[config.mk]
export PLATFORM = asap7
export DESIGN_NAME = mem_access_unit
export DESIGN_NICKNAME = d
export VERILOG_FILES = /design/src/rtl/mem_access_unit.sv
export SDC_FILE = /design/constraint.sdc
export NUM_CORES = 1
export LEC_CHECK = 0
export ABC_AREA = 1
export BUFFER_PORTS_ARGS = -buffer_cell BUFx2_ASAP7_75t_R
export CAP_MARGIN = 20
export CORE_AREA = 1 1 18.2 13.3
export CORNER = TC
export DETAILED_ROUTE_END_ITERATION = 8
export DIE_AREA = 0 0 19.2 14.3
export HOLD_SLACK_MARGIN = 2.0
export PLACE_DENSITY = 0.9
export SLEW_MARGIN = 20
export SYNTH_ARGS = -nofsm -noshare
export SYNTH_HDL_FRONTEND = slang
export SYNTH_SLANG_ARGS = --single-unit
export TNS_END_PERCENT = 20
[constraint.sdc]
# times in ps, capacitances in fF
create_clock -name clk -period 870 [get_ports clk]
set_clock_uncertainty 20 [all_clocks]
set_input_delay 174 -clock clk [delete_from_list [all_inputs] [get_ports clk]]
set_output_delay 174 -clock clk [all_outputs]
set_load 0.5 [all_outputs]
[src/rtl/mem_access_unit.sv]
// Memory-stage load/store engine: one access at a time over a req/gnt/rvalid bus,
// returning the aligned, extended load data or an exception code to write-back.
module mem_access_unit #(
  parameter int unsigned TIMEOUT_CYCLES = 255
) (
  input  logic        clk,
  input  logic        reset,
  input  logic        in_valid,
  output logic        in_ready,
  input  logic        in_is_store,
  input  logic [1:0]  in_size,
  input  logic        in_sign_ext,
  input  logic [31:0] in_addr,
  input  logic [31:0] in_store_data,
  output logic        mem_req,
  output logic        mem_we,
  output logic [31:0] mem_addr,
  output logic [3:0]  mem_be,
  output logic [31:0] mem_wdata,
  input  logic        mem_gnt,
  input  logic        mem_rvalid,
  input  logic [31:0] mem_rdata,
  output logic        out_valid,
  input  logic        out_ready,
  output logic [31:0] out_mem_data,
  output logic [1:0]  out_exc
);

  typedef enum logic [1:0] {StIdle, StReq, StWait, StDone} state_e;

  state_e      state_q, state_d;
  logic [15:0] cnt_q, cnt_d;
  logic        we_q, we_d;
  logic        sext_q, sext_d;
  logic [1:0]  size_q, size_d;
  logic [31:0] addr_q, addr_d;
  logic [3:0]  be_q, be_d;
  logic [31:0] wdata_q, wdata_d;
  logic [31:0] data_q, data_d;
  logic [1:0]  exc_q, exc_d;

  logic [3:0]  be_in;
  logic [31:0] wdata_in;
  logic        misaligned;
  logic [7:0]  byte_sel;
  logic [15:0] half_sel;
  logic [31:0] load_ext;
  logic        timeout_hit;

  always_comb begin
    be_in    = 4'b1111;
    wdata_in = in_store_data;
    case (in_size)
      2'd0: begin
        be_in    = 4'b0001 << in_addr[1:0];
        wdata_in = {4{in_store_data[7:0]}};
      end
      2'd1: begin
        be_in    = in_addr[1] ? 4'b1100 : 4'b0011;
        wdata_in = {2{in_store_data[15:0]}};
      end
      default: begin
        be_in    = 4'b1111;
        wdata_in = in_store_data;
      end
    endcase
    misaligned = ((in_size == 2'd1) && in_addr[0]) || (in_size[1] && (in_addr[1:0] != 2'b00));
  end

  always_comb begin
    byte_sel = mem_rdata[{addr_q[1:0], 3'b000} +: 8];
    half_sel = mem_rdata[{addr_q[1], 4'b0000} +: 16];
    case (size_q)
      2'd0:    load_ext = {{24{sext_q & byte_sel[7]}}, byte_sel};
      2'd1:    load_ext = {{16{sext_q & half_sel[15]}}, half_sel};
      default: load_ext = mem_rdata;
    endcase
  end

  // Counter value is the number of REQ/WAIT cycles already spent before this one.
  assign timeout_hit = ({1'b0, cnt_q} + 17'd1) >= 17'(TIMEOUT_CYCLES);

  always_comb begin
    state_d = state_q;
    cnt_d   = cnt_q;
    we_d    = we_q;
    sext_d  = sext_q;
    size_d  = size_q;
    addr_d  = addr_q;
    be_d    = be_q;
    wdata_d = wdata_q;
    data_d  = data_q;
    exc_d   = exc_q;
    unique case (state_q)
      StIdle: begin
        if (in_valid) begin
          we_d    = in_is_store;
          sext_d  = in_sign_ext;
          size_d  = in_size;
          addr_d  = in_addr;
          be_d    = be_in;
          wdata_d = wdata_in;
          data_d  = '0;
          cnt_d   = '0;
          if (misaligned) begin
            exc_d   = in_is_store ? 2'd2 : 2'd1;
            state_d = StDone;
          end else begin
            exc_d   = 2'd0;
            state_d = StReq;
          end
        end
      end
      StReq: begin
        cnt_d = cnt_q + 16'd1;
        if (mem_gnt) begin
          state_d = StWait;
        end else if (timeout_hit) begin
          exc_d   = 2'd3;
          data_d  = '0;
          state_d = StDone;
        end
      end
      StWait: begin
        cnt_d = cnt_q + 16'd1;
        if (mem_rvalid) begin
          exc_d   = 2'd0;
          data_d  = we_q ? 32'd0 : load_ext;
          state_d = StDone;
        end else if (timeout_hit) begin
          exc_d   = 2'd3;
          data_d  = '0;
          state_d = StDone;
        end
      end
      StDone: begin
        if (out_ready) state_d = StIdle;
      end
      default: state_d = StIdle;
    endcase
  end

  always_ff @(posedge clk or posedge reset) begin
    if (reset) begin
      state_q <= StIdle;
      cnt_q   <= '0;
      we_q    <= 1'b0;
      sext_q  <= 1'b0;
      size_q  <= '0;
      addr_q  <= '0;
      be_q    <= '0;
      wdata_q <= '0;
      data_q  <= '0;
      exc_q   <= '0;
    end else begin
      state_q <= state_d;
      cnt_q   <= cnt_d;
      we_q    <= we_d;
      sext_q  <= sext_d;
      size_q  <= size_d;
      addr_q  <= addr_d;
      be_q    <= be_d;
      wdata_q <= wdata_d;
      data_q  <= data_d;
      exc_q   <= exc_d;
    end
  end

  assign in_ready     = (state_q == StIdle) && !reset;
  assign mem_req      = (state_q == StReq);
  assign mem_we       = mem_req & we_q;
  assign mem_addr     = mem_req ? {addr_q[31:2], 2'b00} : 32'd0;
  assign mem_be       = mem_req ? be_q : 4'd0;
  assign mem_wdata    = mem_req ? wdata_q : 32'd0;
  assign out_valid    = (state_q == StDone);
  assign out_mem_data = out_valid ? data_q : 32'd0;
  assign out_exc      = out_valid ? exc_q : 2'd0;

endmodule

==> results of run 1 <==
[layout by cell type (no fill, tap or decap), drive strengths merged]
master and n:
BUF 234, INV 175, DFFASRHQN 124, TIEHI 124
AO21 102, AND3 86, NOR2 76, NAND2 61
AND2 47, OAI21 43, OA21 20, AO221 18
AOI21 17, AOI22 15, AO22 9, OAI22 7
XOR2 5, AO32 5, NOR3 4, NAND3 4
CKINVDC 3, TIELO 2, OR3 1, AND4 1
OA211 1, OA22 1
[worst max-delay path: stages (launching register included)]
cell,delay (ps)
DFFASRHQNx1,54
BUFx3,82
NOR2x1,136
AND2x2,55
BUFx2,20
[cell usage after synthesis (all sizes together) (15+ instances only)]
| library cell | count |
|---|---|
| NAND2 | 61 |
| OAI21 | 43 |
| AO21 | 102 |
| AOI21 | 17 |
| AOI22 | 15 |
| INV | 164 |
| NOR2 | 76 |
| AO221 | 18 |
| BUF | 57 |
| DFFASRHQN | 124 |
| AND2 | 47 |
| AND3 | 86 |
| OA21 | 20 |
[per-layer routing]
metal	wire, um	share of wire [%]	track usage (%)
M6	0	0	0
M7	0	0	0
M5	118	4.6	3.42
M2	877	34	27.1
M3	1150	45	20.0
M4	421	16	6.21
[power breakdown]
group / switching (mW) / internal, mW
Combinational: 0.255 / 0.203
Clock: 0.0811 / 0.0904
Sequential: 0.0629 / 0.257
[cells by family after synthesis]
| kind of cell | Yosys count | share of synthesized area (%) |
|---|---|---|
| and+or+nand+nor | 280 | 23.5 |
| AOI/OAI and AO/OA | 238 | 23.1 |
| buffers and inverters | 221 | 10.4 |
| DFF | 124 | 42.1 |
| xor gates and xnor gates | 5 | 0.719 |
| other | 2 | 0.0784 |
[flip-flops by register name, summed over array words and instances (netlist names)]
name     cells
addr_q      32
data_q      32
wdata_q     32
cnt_q       16
be_q         4
exc_q        2
size_q       2
state_q      2
sext_q       1
we_q         1
[worst max-delay path by stage]
stage	startpoint	to	slack (ps)	cells past startpoint
6_report	state_q[1]$_DFFE_PP0P_	out_mem_data[3]	216	4
5_1_grt	state_q[1]$_DFFE_PP0P_	out_exc[0]	197	4
4_1_cts	state_q[1]$_DFFE_PP0P_	out_mem_data[30]	225	4
3_5_place_dp	state_q[1]$_DFFE_PP0P_	out_mem_data[30]	316	4
3_3_place_gp	state_q[1]$_DFFE_PP0P_	out_mem_data[9]	324	4
2_1_floorplan	reset	in_ready	39	2
[cell type report]
class / instances / area share (%)
clock inverter: 14 / 1.45
multi-input combinational: 523 / 38.5
timing repair buffer: 216 / 11.9
tie: 126 / 4.02
clock buffer: 18 / 2.51
inverter: 164 / 5.34
sequential: 124 / 34.3
tap: 90 / 1.91
[per-stage QoR]
| step | worst slack, ps | cells | power [mW] |
|---|---|---|---|
| after global placement | 324 | 1241 | 0.761 |
| final | 216 | 1275 | 0.949 |
| after detailed placement | 316 | 1241 | 0.769 |
| after floorplan | 39.3 | 994 | 0.688 |
| after global routing | 197 | 1275 | 0.982 |
| after CTS | 225 | 1273 | 0.940 |
==> flow_metrics.tcl, run 1 <==
set metrics [dict create \
    rsz0062_at_grt "no" \
    hold_start "data_q[1]$_DFFE_PP0P_" \
    synth_area_leaders "DFFASRHQNx1 (42%), AO21x1 (8.0%), AND3x1 (6.7%)" \
    fp.dieW_um 19.2 \
    grt_first_pass_wirelength_um 4060 \
    hold_viol_final 0 \
    cts_buffers 17 \
    drc 0 \
    detail-route-antenna-nets 0 \
    critPathLaunchType "flip-flop" \
    min_path_type "reg -> reg" \
    postPlaceCellArea_um2 131 \
    fmax_mhz 1530 \
    fillers 1051 \
    holdWs_ps 36.1 \
    clkTransAtPathRegs_ps 16 \
    p_leak_nw 98.4 \
    synth_seq_cells 124 \
    routed_wl_um 2570 \
    criticalPathCategory "reg -> out" \
    synth_top_area_cell "DFFASRHQNx1" \
    cts_tree "done" \
    clk_latency_ps 85 \
    min_period_over_period_pct 75.2 \
    layout.nets 1278 \
    viasPerCell 6.94 \
    arrival_ps 460 \
    worstRegToRegCells 9 \
    maxCapViolCount 0 \
    ios 212 \
    slew_headroom_pct 22.1 \
    peakVddDrop_v 0.00243 \
    grt_use_total_pct 11.4 \
    firstDrtPassIters 6 \
    io_buffers 209 \
    std_cell_rows 45 \
    dp_hpwl_um 1920 \
    stdcell_area_um2 137 \
    regToRegSetupSlack_ps 344 \
    multiInputGateArea_um2 52.8 \
    outcome "finished clean" \
    drt-initial-drc-count 269 \
    async_reset_ff_share_pct 100 \
    die-area_um2 275 \
    tns_ps 0 \
    slew_violations 0 \
    syn_avg_cell_area_um2 0.128 \
    r2r_start "addr_q[1]$_DFFE_PP0P_" \
    synth_cells 870 \
    required_ps 676 \
    min_path_cells 1 \
    cts_max_level 4 \
    syn_area_um2 112 \
    holdPathEnd "data_q[1]$_DFFE_PP0P_" \
    initial_utilization_pct 53.5 \
    routed-via-count 8854 \
    synth.distinct_cells 33 \
    wire_per_inst_um 2.02 \
    ff_latch_area_um2 47.0 \
    grt_start_max_net_pins 111 \
    coreArea_um2 209 \
    setup_violations 0 \
    powerDensity_mw_per_mm2 6920 \
    clockBufferDepth 2 \
    cts_hold_buf 0 \
    path_max_fanout 76 \
    worst_slew_pin_slew_ps 249 \
    crit_path_end_kind "output port" \
    yosysWarnings 1 \
    grt_pass1_vias 8099 \
    ys_seq_area_share_pct 42.1 \
    clock_sink_count 124 \
    antenna_cells 0 \
    cts_root_buf "BUFx4" \
    yosysTopAreaCellShare_pct 42.1 \
    min_period_ps 654 \
    postCtsSetupBuffers 0 \
    dieHeight_um 14.3 \
    r2r-end "data_q[18]$_DFFE_PP0P_" \
    grt_overflow 0 \
    syn2layout_area_growth_pct 22.9 \
    synth_top_flop_cell "DFFASRHQNx1" \
    drive_gt1_share_pct 28.8 \
    place.gp.congestion 0.596 \
    cts_resized 0 \
    finish.utilization_pct 65.7 \
]
No activity file was read; power rests on OpenSTA's default activity.
==> inputs of run 2 (changes only) <==
==> constraint.sdc (replaced) <==
# times in ps, capacitances in fF
create_clock -name clk -period 630 [get_ports clk]
set_clock_uncertainty 20 [all_clocks]
set_input_delay 126 -clock clk [delete_from_list [all_inputs] [get_ports clk]]
set_output_delay 126 -clock clk [all_outputs]
set_load 0.5 [all_outputs]
==> run 2 against run 1 <==
  * Sequential cell count unchanged
  * Combinational power increased by 36%
  * Worst hold slack improved by 0.16 ps
  * Clock-buffer cell count increased by 1
  * Utilization increased by 0.28 points
  * Via count increased by 0.69%
  * Clock power increased by 41%
  * Wire length increased by 1.8%
  * Total power increased by 38%
  * First-iteration DRC count decreased by 21%
  * Sequential power increased by 39%
==> flow_metrics.tcl, run 2 (synthesis gave the netlist of run 1 again) <==
set metrics [dict create \
    antenna_cells 0 \
    dpl_worst_slack_ps 159 \
    ios 212 \
    slew_headroom_pct 30.6 \
    grt_first_pass_wirelength_um 4090 \
    firstDrtPassIters 4 \
    maxCapViolCount 0 \
    layout.nets 1281 \
    arrival_ps 368 \
    rsz0062_at_grt "no" \
    grt_use_total_pct 11.6 \
    hold_viol_final 0 \
    outcome "finished clean" \
    viasPerCell 6.98 \
    grt_overflow 0 \
    critPathLaunchType "flip-flop" \
    worstRegToRegCells 12 \
    postPlaceCellArea_um2 131 \
    drive_gt1_share_pct 29.0 \
    fin_ws_ps 116 \
    wire_per_inst_um 2.05 \
    tns_ps 0 \
    drt-initial-drc-count 213 \
    place_inst 1244 \
    final_cell_mix "BUFx2 (210), INVx1 (159), DFFASRHQNx1 (124), TIEHIx1 (124), AO21x1 (102)" \
    criticalPathCategory "reg -> out" \
    cts_hold_buf 0 \
    crit_path_end_kind "output port" \
    clkTransAtPathRegs_ps 16 \
    coreArea_um2 209 \
    place.gp.congestion 0.601 \
    drc 0 \
    syn2layout_area_growth_pct 23.4 \
    required_ps 484 \
    clock_sink_count 124 \
    min_path_type "reg -> reg" \
    std_cell_rows 45 \
    setup_violations 0 \
    dieHeight_um 14.3 \
    worst_slew_pin_slew_ps 222 \
    slew_violations 0 \
    cts_max_level 4 \
    clockBufferDepth 2 \
    clk_latency_ps 84 \
    final_common_cell "BUFx2" \
    path_max_fanout 67 \
    stdcell_area_um2 138 \
    fp.dieW_um 19.2 \
    fmax_mhz 1940 \
    peakVddDrop_v 0.00378 \
    routed-via-count 8915 \
    cts_buffers 17 \
    cts_root_buf "BUFx4" \
    holdWs_ps 36.3 \
    dp_hpwl_um 1930 \
    reg_top3 "addr_q: 32 flops, data_q: 32 flops, wdata_q: 32 flops" \
    initial_utilization_pct 53.5 \
    routed_wl_um 2620 \
    powerDensity_mw_per_mm2 9520 \
    detail-route-antenna-nets 0 \
    stdcell_count 1278 \
    cts_tree "done" \
    p_leak_nw 99.8 \
    grt_start_max_net_pins 125 \
    io_buffers 209 \
    grt_pass1_vias 8103 \
    min_period_ps 514 \
    cts_resized 0 \
    min_period_over_period_pct 81.6 \
    min_path_cells 1 \
    die-area_um2 275 \
    postCtsSetupBuffers 0 \
]
[run 2: layout make-up]
| class | count | area (um^2) |
|---|---|---|
| Clock buffer | 19 | 3.65 |
| Clock inverter | 13 | 1.75 |
| Fill cell | 1007 | 71.0 |
| Inverter | 164 | 7.32 |
| Multi-Input combinational cell | 523 | 52.8 |
| Sequential cell | 124 | 47.0 |
| Tap cell | 90 | 2.62 |
| Tie cell | 126 | 5.51 |
| Timing Repair Buffer | 219 | 17.0 |
[run 2: stage by stage]
step / util, % / total power, mW
final: 66.0 / 1.31
after global routing: 66.0 / 1.36
after CTS: 65.6 / 1.31
after detailed placement: 63.0 / 1.07
after global placement: 63.0 / 1.05
after floorplan: - / 0.949
[run 2: final timing paths]
kind	from	endpoint	slack (ps)
worst max register to register	cnt_q[4]$_DFFE_PP0P_	data_q[17]$_DFFE_PP0P_	153
max in group asynchronous	reset	addr_q[2]$_DFFE_PP0P_	405
worst min-delay path	data_q[20]$_DFFE_PP0P_	data_q[20]$_DFFE_PP0P_	36
worst max-delay path	state_q[0]$_DFFE_PP0P_	mem_wdata[0]	116
worst min register to register	data_q[20]$_DFFE_PP0P_	data_q[20]$_DFFE_PP0P_	36
min in group asynchronous	reset	exc_q[1]$_DFFE_PP0P_	43
[run 2: routing by layer]
layer / vias up / global-route usage [%] / routed length [um]
M6: 0 / 0 / 0
M5: 0 / 4.17 / 130
M3: 856 / 20.4 / 1170
M4: 141 / 6.28 / 486
M1: 3293 / - / -
M2: 4625 / 26.6 / 830
M7: - / 0 / 0
[run 2: report_power, final]
group	internal, mW	leakage [nW]	switching, mW
Combinational	0.274	72.5	0.349
Sequential	0.354	20.2	0.0900
Clock	0.131	7.05	0.112
Total	0.760	99.8	0.550
[run 2: worst max-delay path: stages (launching register included)]
cell and delay [ps]:
DFFASRHQNx1 93, INVx2 21, BUFx3 72, AND3x1 52, BUFx2 21
